## src/rtl/cpu_pkg.sv

```systemverilog
// Shared definitions for the hardwired control unit: state encoding,
// opcode/ALU constants, IR field positions and the opcode decoder.
package cpu_pkg;

    typedef enum logic [2:0] {
        ST_RST  = 3'd0,
        ST_T0   = 3'd1,
        ST_T1   = 3'd2,
        ST_T2   = 3'd3,
        ST_T3   = 3'd4,
        ST_T4   = 3'd5,
        ST_T5   = 3'd6,
        ST_HALT = 3'd7
    } state_e;

    localparam logic [4:0] OP_ADD  = 5'b00011;
    localparam logic [4:0] OP_SUB  = 5'b00100;
    localparam logic [4:0] OP_AND  = 5'b01000;
    localparam logic [4:0] OP_OR   = 5'b01001;

    localparam logic [4:0] ALU_NOP = 5'b00000;
    localparam logic [4:0] ALU_ADD = 5'b00011;
    localparam logic [4:0] ALU_SUB = 5'b00100;
    localparam logic [4:0] ALU_AND = 5'b01001;
    localparam logic [4:0] ALU_OR  = 5'b01010;

    localparam int OPCODE_MSB = 31;
    localparam int OPCODE_LSB = 27;
    localparam int RA_MSB     = 26;
    localparam int RA_LSB     = 23;
    localparam int RB_MSB     = 22;
    localparam int RB_LSB     = 19;
    localparam int RC_MSB     = 18;
    localparam int RC_LSB     = 15;

    typedef struct packed {
        logic       legal;
        logic [4:0] aluop;
    } op_decode_t;

    // Opcode and ALU codes differ for AND/OR, so the mapping is explicit.
    function automatic op_decode_t decode_opcode(input logic [4:0] opcode);
        op_decode_t d;
        d.legal = 1'b1;
        d.aluop = ALU_NOP;
        case (opcode)
            OP_ADD:  d.aluop = ALU_ADD;
            OP_SUB:  d.aluop = ALU_SUB;
            OP_AND:  d.aluop = ALU_AND;
            OP_OR:   d.aluop = ALU_OR;
            default: d.legal = 1'b0;
        endcase
        return d;
    endfunction

endpackage

```

## src/rtl/reg_select.sv

```systemverilog
// Select-and-encode stage: picks Ra/Rb/Rc from IR and produces one-hot
// register-file write and bus-drive enables.
module reg_select
    import cpu_pkg::*;
(
    input  logic [31:0] IR,
    input  logic        Gra,
    input  logic        Grb,
    input  logic        Grc,
    input  logic        Rin_en,
    input  logic        Rout_en,
    output logic [15:0] Rin,
    output logic [15:0] Rout
);

    logic [3:0]  regSel;
    logic [15:0] oneHot;
    logic        unused_ir;

    assign unused_ir = ^{IR[OPCODE_MSB:OPCODE_LSB], IR[RC_LSB-1:0]};

    // Priority among the selects only matters if the sequencer misbehaves.
    always_comb begin
        regSel = 4'd0;
        if (Gra) begin
            regSel = IR[RA_MSB:RA_LSB];
        end else if (Grb) begin
            regSel = IR[RB_MSB:RB_LSB];
        end else if (Grc) begin
            regSel = IR[RC_MSB:RC_LSB];
        end
        oneHot = 16'h0001 << regSel;
        Rin    = Rin_en  ? oneHot : 16'h0000;
        Rout   = Rout_en ? oneHot : 16'h0000;
    end

endmodule

```

## src/rtl/control_sequencer.sv

```systemverilog
// Hardwired T0-T5 control unit for three-register ALU instructions, with
// retired-instruction counter and halt-on-request at instruction boundaries.
module control_sequencer
    import cpu_pkg::*;
(
    input  logic        Clock,
    input  logic        Clear,
    input  logic [31:0] IR,
    input  logic        Stop,
    output logic        PCout,
    output logic        Zlowout,
    output logic        MDRout,
    output logic        MARin,
    output logic        PCin,
    output logic        MDRin,
    output logic        IRin,
    output logic        Yin,
    output logic        Zin,
    output logic        IncPC,
    output logic        Read,
    output logic [4:0]  ALUop,
    output logic [15:0] Rin,
    output logic [15:0] Rout,
    output logic        Run,
    output logic        Illegal,
    output logic [15:0] InstrCount
);

    state_e      state_q;
    state_e      state_d;
    logic [15:0] count_q;
    op_decode_t  opDec;
    logic        gra;
    logic        grb;
    logic        grc;
    logic        rinEn;
    logic        routEn;

    assign opDec = decode_opcode(IR[OPCODE_MSB:OPCODE_LSB]);

    always_comb begin
        state_d = state_q;
        case (state_q)
            ST_RST:  state_d = ST_T0;
            ST_T0:   state_d = ST_T1;
            ST_T1:   state_d = ST_T2;
            ST_T2:   state_d = ST_T3;
            ST_T3:   begin
                if (opDec.legal) begin
                    state_d = ST_T4;
                end else begin
                    state_d = Stop ? ST_HALT : ST_T0;
                end
            end
            ST_T4:   state_d = ST_T5;
            ST_T5:   state_d = Stop ? ST_HALT : ST_T0;
            ST_HALT: state_d = ST_HALT;
            default: state_d = ST_RST;
        endcase
    end

    // Every T5 exit retires an instruction, whether it heads to T0 or HALT.
    always_ff @(posedge Clock or negedge Clear) begin
        if (!Clear) begin
            state_q <= ST_RST;
            count_q <= 16'h0000;
        end else begin
            state_q <= state_d;
            if (state_q == ST_T5) begin
                count_q <= count_q + 16'h0001;
            end
        end
    end

    always_comb begin
        PCout   = 1'b0;
        Zlowout = 1'b0;
        MDRout  = 1'b0;
        MARin   = 1'b0;
        PCin    = 1'b0;
        MDRin   = 1'b0;
        IRin    = 1'b0;
        Yin     = 1'b0;
        Zin     = 1'b0;
        IncPC   = 1'b0;
        Read    = 1'b0;
        ALUop   = ALU_NOP;
        Illegal = 1'b0;
        gra     = 1'b0;
        grb     = 1'b0;
        grc     = 1'b0;
        rinEn   = 1'b0;
        routEn  = 1'b0;
        Run     = 1'b0;
        case (state_q)
            ST_T0: begin
                Run   = 1'b1;
                PCout = 1'b1;
                MARin = 1'b1;
                IncPC = 1'b1;
                Zin   = 1'b1;
            end
            ST_T1: begin
                Run     = 1'b1;
                Zlowout = 1'b1;
                PCin    = 1'b1;
                Read    = 1'b1;
                MDRin   = 1'b1;
            end
            ST_T2: begin
                Run    = 1'b1;
                MDRout = 1'b1;
                IRin   = 1'b1;
            end
            ST_T3: begin
                Run     = 1'b1;
                grb     = 1'b1;
                routEn  = 1'b1;
                Yin     = 1'b1;
                Illegal = !opDec.legal;
            end
            ST_T4: begin
                Run    = 1'b1;
                grc    = 1'b1;
                routEn = 1'b1;
                Zin    = 1'b1;
                ALUop  = opDec.aluop;
            end
            ST_T5: begin
                Run     = 1'b1;
                Zlowout = 1'b1;
                gra     = 1'b1;
                rinEn   = 1'b1;
            end
            default: ;
        endcase
    end

    reg_select u_reg_select (
        .IR      (IR),
        .Gra     (gra),
        .Grb     (grb),
        .Grc     (grc),
        .Rin_en  (rinEn),
        .Rout_en (routEn),
        .Rin     (Rin),
        .Rout    (Rout)
    );

    assign InstrCount = count_q;

endmodule
```

## config.mk

```make
export PLATFORM = asap7
export DESIGN_NAME = control_sequencer
export DESIGN_NICKNAME = d
export VERILOG_FILES = /design/src/rtl/cpu_pkg.sv /design/src/rtl/reg_select.sv /design/src/rtl/control_sequencer.sv
export SDC_FILE = /design/constraint.sdc
export NUM_CORES = 1
export LEC_CHECK = 0
export BUFFER_PORTS_ARGS = -buffer_cell BUFx2_ASAP7_75t_R
export CORE_UTILIZATION = 40
export CORNER = TC
export CTS_CLUSTER_SIZE = 28
export DETAILED_ROUTE_END_ITERATION = 12
export GPL_ROUTABILITY_DRIVEN = 0
export HOLD_SLACK_MARGIN = 2.0
export PLACE_DENSITY = 0.76
export SLEW_MARGIN = 10
export SYNTH_ARGS = -nofsm -noshare
export SYNTH_HDL_FRONTEND = slang
export SYNTH_SLANG_ARGS = --single-unit
```

## constraint.sdc

```tcl
# times in ps, capacitances in fF
create_clock -name Clock -period 261 [get_ports Clock]
set_input_delay 26.1 -clock Clock [delete_from_list [all_inputs] [get_ports Clock]]
set_output_delay 26.1 -clock Clock [all_outputs]
set_load 1 [all_outputs]
```

* Word level (Yosys, flattened, before mapping) *
Index checks and enable logic that the tools add are counted.

operators by class
  add/sub/neg operators = 1
  eq/ne operators = 11
  shifts and indexed selects = 1
  muxes and demuxes = 22
  reductions and logical operators = 7

operators by type and width
  cell                                                                   count
  16-bit 2-to-1 mux                                                      2
  3-bit case mux with 8 select lines                                     1
  16-bit by 1-bit adder with 16-bit output, second input constant        1
  4-bit case mux with 4 select lines                                     1
  1-bit by 4-bit left shift with 16-bit output, first input constant     1
  3-bit equality test, second input constant                             4
  1-bit 2-to-1 mux                                                       12
  4-bit 2-to-1 mux                                                       3
  5-bit by 4-bit equality test with 1-bit output, second input constant  2
  3-bit by 2-bit equality test with 1-bit output, second input constant  2
  3-bit 2-to-1 mux                                                       2
  2-bit OR reduction                                                     3
  6-bit OR reduction                                                     1
  5-bit by 2-bit equality test with 1-bit output, second input constant  1
  5-bit by 3-bit equality test with 1-bit output, second input constant  1
  5-bit 2-to-1 mux                                                       1
  4-bit OR reduction                                                     1
  3-bit by 1-bit equality test with 1-bit output, second input constant  1
  3-bit zero test                                                        1
  1-bit zero test                                                        1

word-level totals
  flip-flop bits (word level) = 19
  input port bits = 35
  output and inout bits = 66
  logic and storage cells = 44

* Depth between registers and ports, before layout *
Gate-level depths: netlist of run 1.

  depth in word-level cells = 7
  gate-level depth with buffers = 6

* Cells and area by module *
A second synthesis of run 1 with hierarchy kept.

second synthesis, totals
  cells, all modules = 205
  area total of the unflattened synthesis = 24.786 um^2

by module, submodules not included
  module             instances  cells an instance  area each (um^2)
  control_sequencer  1          132                17.583
  reg_select         1          73                 7.203

* Least setup slack after synthesis of run 1 *
OpenSTA, ideal clock, no wires.

  kind = register to output
  from = register state_q[1]
  to = output Rin[0]
  arrival time = 258.4 ps
  required time = 234.9 ps
  path slack = -23.5 ps
  stages on the path, launching flop included = 7
  path buffers = 1
  path through = DFFASRHQNx1 > INVx1 > AO21x1 > AO22x1 > NAND2x1 > BUFx2 > AND4x1

between the ends
  word-level cells in the longest chain between the ends = 7
  elaborated cells on any way between the ends = 11

RTL lines
  item                                          line                     source
  from (decl)                                   control_sequencer.sv:29  state_e state_q;
  from (signal assigned)                        control_sequencer.sv:68  state_q <= state_d;
  3-bit equality test                           control_sequencer.sv:95  case (state_q)
  1-bit 2-to-1 mux                              control_sequencer.sv:95
  4-bit 2-to-1 mux                              reg_select.sv:29         end else if (Grc) begin
  4-bit 2-to-1 mux                              reg_select.sv:27         end else if (Grb) begin
  4-bit 2-to-1 mux                              reg_select.sv:25         if (Gra) begin
  1-bit by 4-bit left shift with 16-bit output  reg_select.sv:32         oneHot = 16'h0001 << regSel;
  16-bit 2-to-1 mux *                           reg_select.sv:33         Rin = Rin_en ? oneHot : 16'h0000;
  to (decl)                                     control_sequencer.sv:22  output logic [15:0] Rin,

Every way passes the cells marked *; elsewhere a longest branch is shown, timed or not.

* Final worst setup path of run 1 *
  from = register state_q[1]
  to = output Rout[0]

between the ends
  word-level cells in the longest chain between the ends = 7
  elaborated cells on any way between the ends = 13

RTL lines
  item                                          line                     source
  3-bit equality test                           control_sequencer.sv:95
  1-bit 2-to-1 mux                              control_sequencer.sv:95
  4-bit 2-to-1 mux                              reg_select.sv:29
  4-bit 2-to-1 mux                              reg_select.sv:27
  4-bit 2-to-1 mux                              reg_select.sv:25
  1-bit by 4-bit left shift with 16-bit output  reg_select.sv:32
  16-bit 2-to-1 mux *                           reg_select.sv:34         Rout = Rout_en ? oneHot : 16'h0000;
  to (decl)                                     control_sequencer.sv:23  output logic [15:0] Rout,

Marked as above.

==> results of run 1 <==
[stage by stage]
step	cell area, um2	hold WS (ps)	power, mW	setup TNS [ps]
2_1_floorplan	23.8	4.94	0.363	-146
3_3_place_gp	33.0	40.2	0.471	-668
3_5_place_dp	33.0	40.2	0.474	-695
4_1_cts	34.8	4.54	0.556	-2494
5_1_grt	35.8	2.07	0.607	-3058
6_report	35.8	5.58	0.583	-2494
[synth_stat cells, types with 2 or more instances]
| cell | count | share of area |
|---|---|---|
| AND2x2 | 10 | 0.039 |
| AND3x1 | 22 | 0.085 |
| AND4x1 | 26 | 0.12 |
| AO21x1 | 6 | 0.023 |
| AOI22x1 | 2 | 0.013 |
| BUFx2 | 15 | 0.048 |
| DFFASRHQNx1 | 19 | 0.32 |
| INVx1 | 25 | 0.048 |
| NAND2x1 | 4 | 0.015 |
| NOR2x1 | 9 | 0.035 |
| OA21x2 | 3 | 0.013 |
| OAI21x1 | 2 | 0.010 |
| OR2x2 | 5 | 0.019 |
| OR3x1 | 5 | 0.019 |
| OR4x1 | 5 | 0.022 |
| OR5x1 | 5 | 0.026 |
| XNOR2x1 | 2 | 0.015 |
| XNOR2x2 | 10 | 0.071 |
[worst paths after layout]
path	to	depth (start not counted)	slack [ps]
min in group asynchronous	InstrCount[8]	3	14
max reg2reg	InstrCount[9]	5	-16
max	Rout[0]	7	-75
min reg2reg	InstrCount[15]	2	64
min	state_q[2]	2	6
max in group asynchronous	InstrCount[14]	3	223
[power by group]
group	internal, mW	total [mW]	switching (mW)
Combinational	0.223	0.439	0.216
Clock	0.0157	0.0414	0.0257
Sequential	0.0884	0.103	0.0145
Total	0.327	0.583	0.256
[layer usage]
metal / wire length [um] / track usage / share of wire
M2: 203 / 0.169 / 0.35
M3: 259 / 0.144 / 0.45
M5: 51 / 0.0379 / 0.088
M6: 0 / 0 / 0
M4: 66 / 0.0331 / 0.11
M7: 0 / 0 / 0
[registers in the layout (all words and copies together) (netlist names)]
register / flops
InstrCount: 16
state_q: 3
[timing repair]
item | CTS | global route
setup buffers | 5 | 3
pin swaps | 5 | 5
resized for setup | 32 | 19
endpoints found under the hold margin | 19 | 0
hold buffers | 2 | 0
setup endpoints to repair | 48 | 54
gates cloned | 2 | 0
[layout make-up]
type | instances | area, um2
multi-input combinational | 126 | 13.9
clock buffer | 4 | 0.292
tap | 54 | 1.57
sequential | 19 | 7.20
fill | 306 | 19.0
inverter | 26 | 1.18
timing repair buffer | 125 | 10.7
tie | 20 | 0.875
[logic make-up (layout without fill, tap and decap cells)]
logic type / Yosys count / in the layout / synth area share
xor gates and xnor gates: 13 / 13 / 0.0931
and+or+nand+nor: 94 / 95 / 0.395
DFF: 19 / 19 / 0.317
AOI/OAI and AO/OA: 18 / 18 / 0.0918
other: 2 / 20 / 0.00385
buffers and inverters: 41 / 155 / 0.0988
==> results.md, run 1 <==
- Share of the yosys chip area belonging to registers: 0.317
- Critical path class: reg2out
- Clock transition at the registers of the reported paths: 31 ps
- DR vias/cell: 6.10
- Commonest non-fill, non-tap cells in the layout: BUFx2, BUFx3, AND4x1, INVx1, AND3x1
- H-tree Lvls: 1
- Via count: 2281
- Worst r2r src: state_q[1]
- Global-route wire length before repair: 922 um
- PnR worst setup slack: -74.6 ps
- CP startpoint kind: flip-flop
- Worst hold path class: in2reg
- Top FF cell, synth: DFFASRHQNx1
- Drt first-iter violations: between 60 and 70
- Hold Path Origin: Stop
- Failing checks: setup timing
- # rows: 27
- Die Ht: ~9.5 um
- Chip width: about 9.5 um
- Starting density of the core: 0.415
- Antenna diode count: 0
- Sink Count: 19
- Final worst path period need: between 300 and 400 ps
- Crit. End Element: primary output
- Power Density: 16300 nW/um2
- Worst slew pin tran: roughly 81 ps
- Vias in the first global route: 2141
- Final HPWL DP: 452 um
- Worst Skew: 3.40 ps
- Drt drc: 0
- Synthesized flop and latch total: 19
- Max IR drop VDD: 4240 uV
- First drt pass iteration count: 6
- Crit-path max cell delay: 77 ps
- Yosys cell types: 30
- Largest net degree at the start of global routing: 20
- Global route overflow: 0
- Post-synthesis async set-or-reset flop share: 1.00
- Clk root buf: BUFx2
- Area delta synth->final: 57.4%
- WP buf/inv: 2
- Rel. slew slack: 0.748
- Final period utilization: 1.29
- Delay-heaviest family, CP: simple AND/OR/NAND/NOR gates
- Mean post-synth cell area: 0.121 um2
- Core area: 54.7 um2
- Post-Layout Cell Count: 374
- Ys Warns: 1
- Post-Synthesis Cells: 187
- CP required: between 200 and 250 ps
- Total leakage power: 36.7 nW
- CTS buffer count: 3
- Worst Path Arrival: 309 ps
- Final hold violation count: 0
- Mapped Area: 22.7 um2
- Final WL: 580 um
- Status: finished, violations left
- Critical-path cell list: BUFx6f > AND2x2 > AO21x1 > AOI22x1 > OR2x2 > AND4x1 > BUFx3
- Clk Latency, worst-skew pair: roughly 45 ps
- Share of layout cells above drive strength 1: 0.531
- Setup crit start: state_q[1]
- I/O Buffers: 84
- Placed Cells: 358
- RSZ-0062 raised after global routing: yes
- CTS tree: done
- End-of-flow core utilization: 0.654
- Die area: 90.9 um2
- Fmax: approximately 3 GHz
- Max_cap viols: 0
- Nets: 356
- Max Transition Viols Final: 0
- WL per Instance: 1.55 um
- I/O pin cnt: 101
- Final setup viols: 44
- Clock buffer depth: 2
- Setup WS pre-CTS: -23.6 ps
- Crit-path slowest cell: DFFASRHQNx1
- Final ANT Viol Nets: 0
- Overall routing resource usage: 0.0780
- CP Max Fanout: 8
Power figures use the tool's default switching activity.
==> run 2: changes to the inputs <==
--- a/config.mk
+++ b/config.mk
@@ -5,6 +5,7 @@
 export SDC_FILE = /design/constraint.sdc
 export NUM_CORES = 1
 export LEC_CHECK = 0
+export ABC_AREA = 0
 export BUFFER_PORTS_ARGS = -buffer_cell BUFx2_ASAP7_75t_R
 export CORE_UTILIZATION = 40
 export CORNER = TC
@@ -12,6 +13,7 @@
 export DETAILED_ROUTE_END_ITERATION = 12
 export GPL_ROUTABILITY_DRIVEN = 0
 export HOLD_SLACK_MARGIN = 2.0
+export MAX_ROUTING_LAYER = M5
 export PLACE_DENSITY = 0.76
 export SLEW_MARGIN = 10
 export SYNTH_ARGS = -nofsm -noshare
==> run 2 against run 1 <==
The flow still finishes with violations (setup timing); hold slack is essentially flat; final cell count grew 0.80%; critical path depth is the same; die area is the same; total power shrank 0.82%; largest cell class unchanged; largest power group unchanged; highest routed layer unchanged.
==> results.md, run 2 (same netlist as run 1, synthesis figures left out) <==
- Clock transition at the registers of the reported paths: 31 ps
- CTS buffer count: 3
- Final worst path period need: 337 ps
- Status: finished, violations left
- PnR worst setup slack: -76.2 ps
- Area delta synth->final: 59.2%
- Final WL: roughly 600 um
- # rows: 27
- Fillers: roughly 300
- Drt drc: 0
- Flop2flop setup slack: -15 ps
- I/O pin cnt: around 100
- Largest net degree at the start of global routing: 17
- CTS tree: done
- CP startpoint kind: flip-flop
- Worst r2r src: state_q[1]
- Via count: approximately 2300
- Final HPWL DP: 457 um
- CP required: 235 ps
- Chip width: 9.54 um
- Total leakage power: 37.5 nW
- Clk root buf: BUFx2
- End-of-flow core utilization: 0.661
- Clk Latency, worst-skew pair: around 45 ps
- Max_cap viols: 0
- Max Transition Viols Final: 0
- Vias in the first global route: 2181
- Most common cell after layout, fill and taps aside: BUFx2
- Clock buffer depth: 2
- Worst r2r path cells: 5
- Starting density of the core: 0.415
- I/O Buffers: 84
- Critical path class: reg2out
- Final hold violation count: 0
- CP endpoint: Rin[9]
- Core area: 54.7 um2
- WL per Instance: 1.59 um
- Antenna diode count: 0
- CP Depth: 7
- Share of layout cells above drive strength 1: 0.539
- Setup crit start: state_q[1]
- Commonest non-fill, non-tap cells in the layout: BUFx2, BUFx3, AND4x1, INVx1, AND3x1
- Delay-heaviest family, CP: simple AND/OR/NAND/NOR gates
- Crit-path max cell delay: 77 ps
- Max reg flops: 16
- Nets: 359
- Die area: 90.9 um2
- CP Max Fanout: 8
- Reg2Reg Capture Point: InstrCount[9]
- Setup TNS: -2480 ps
- Rel. slew slack: 0.820
- Die Ht: 9.54 um
- Worst slew pin tran: 57.7 ps
- Crit-path slowest cell: DFFASRHQNx1
- Fmax: approximately 3 GHz
- Global-route wire length before repair: 937 um
- Worst Path Arrival: 311 ps
- Final ANT Viol Nets: 0
- Worst hold path class: in2reg
- DR vias/cell: 6.00
- H-tree Lvls: 1
- Global route overflow: 0
- Final period utilization: 1.29
- First drt pass iteration count: 4
- WP buf/inv: 2
- Failing checks: setup timing
- Hold WS: 5.60 ps
- Worst Skew: 3.81 ps
- Critical-path cell list: BUFx6f > AND2x4 > AO21x1 > AO22x2 > NAND2x2 > AND4x1 > BUFx3
- RSZ-0062 raised after global routing: yes
- Power Density: 16000 nW/um2
- Crit. End Element: primary output
- Drt first-iter violations: 42
- Final setup viols: 45
- Overall routing resource usage: 0.103
- Max IR drop VDD: approximately 4700 uV
- Sink Count: 19
-- run 2: layout make-up --
type | count | area, um2 | share of cell area
tie | 20 | 0.875 | 0.0242
timing repair buffer | 128 | 11.0 | 0.304
tap | 54 | 1.57 | 0.0435
multi-input combinational | 126 | 14.0 | 0.388
inverter | 26 | 1.20 | 0.0331
clock buffer | 4 | 0.292 | 0.00806
sequential | 19 | 7.20 | 0.199
-- run 2: repair_timing --
action	4_1_cts	5_1_grt
hold buffers	4	0
endpoints found under the setup margin	49	54
hold endpoints to repair	19	0
setup buffers	4	5
resized for setup	35	19
cloned	2	0
pin swaps	4	14
-- run 2: worst min-delay path by stage --
stage / from / endpoint / slack, ps / cells after the start
after detailed placement: Clear / InstrCount[6] / 41 / 1
after CTS: Stop / state_q[2] / 4 / 2
after global routing: Stop / state_q[2] / 3 / 2
final: Stop / state_q[2] / 6 / 2
after global placement: Clear / InstrCount[8] / 40 / 1
after floorplan: Clear / InstrCount[0] / 5 / 0
-- run 2: layer usage --
layer	routed length, um	up-vias	track usage	part of all wire
M1	-	901	-	-
M2	214	1158	0.175	0.36
M3	280	152	0.152	0.47
M4	56	51	0.0266	0.093
M5	47	0	0.0341	0.078
M6	0	0	-	0
M7	0	-	-	0
-- run 2: per-stage QoR --
stage	power (mW)	setup slack, ps	instance area [um2]	std cells
6_report	0.579	-76.2	36.2	377
4_1_cts	0.557	-75.0	35.0	372
3_5_place_dp	0.475	-23.4	33.0	358
3_3_place_gp	0.471	-22.9	33.0	358
5_1_grt	0.602	-85.9	36.2	377
2_1_floorplan	0.363	-17.7	23.8	205
-- run 2: report_power, final --
group | switching, mW | internal, mW
Clock | 0.0253 | 0.0157
Combinational | 0.216 | 0.218
Sequential | 0.0148 | 0.0884
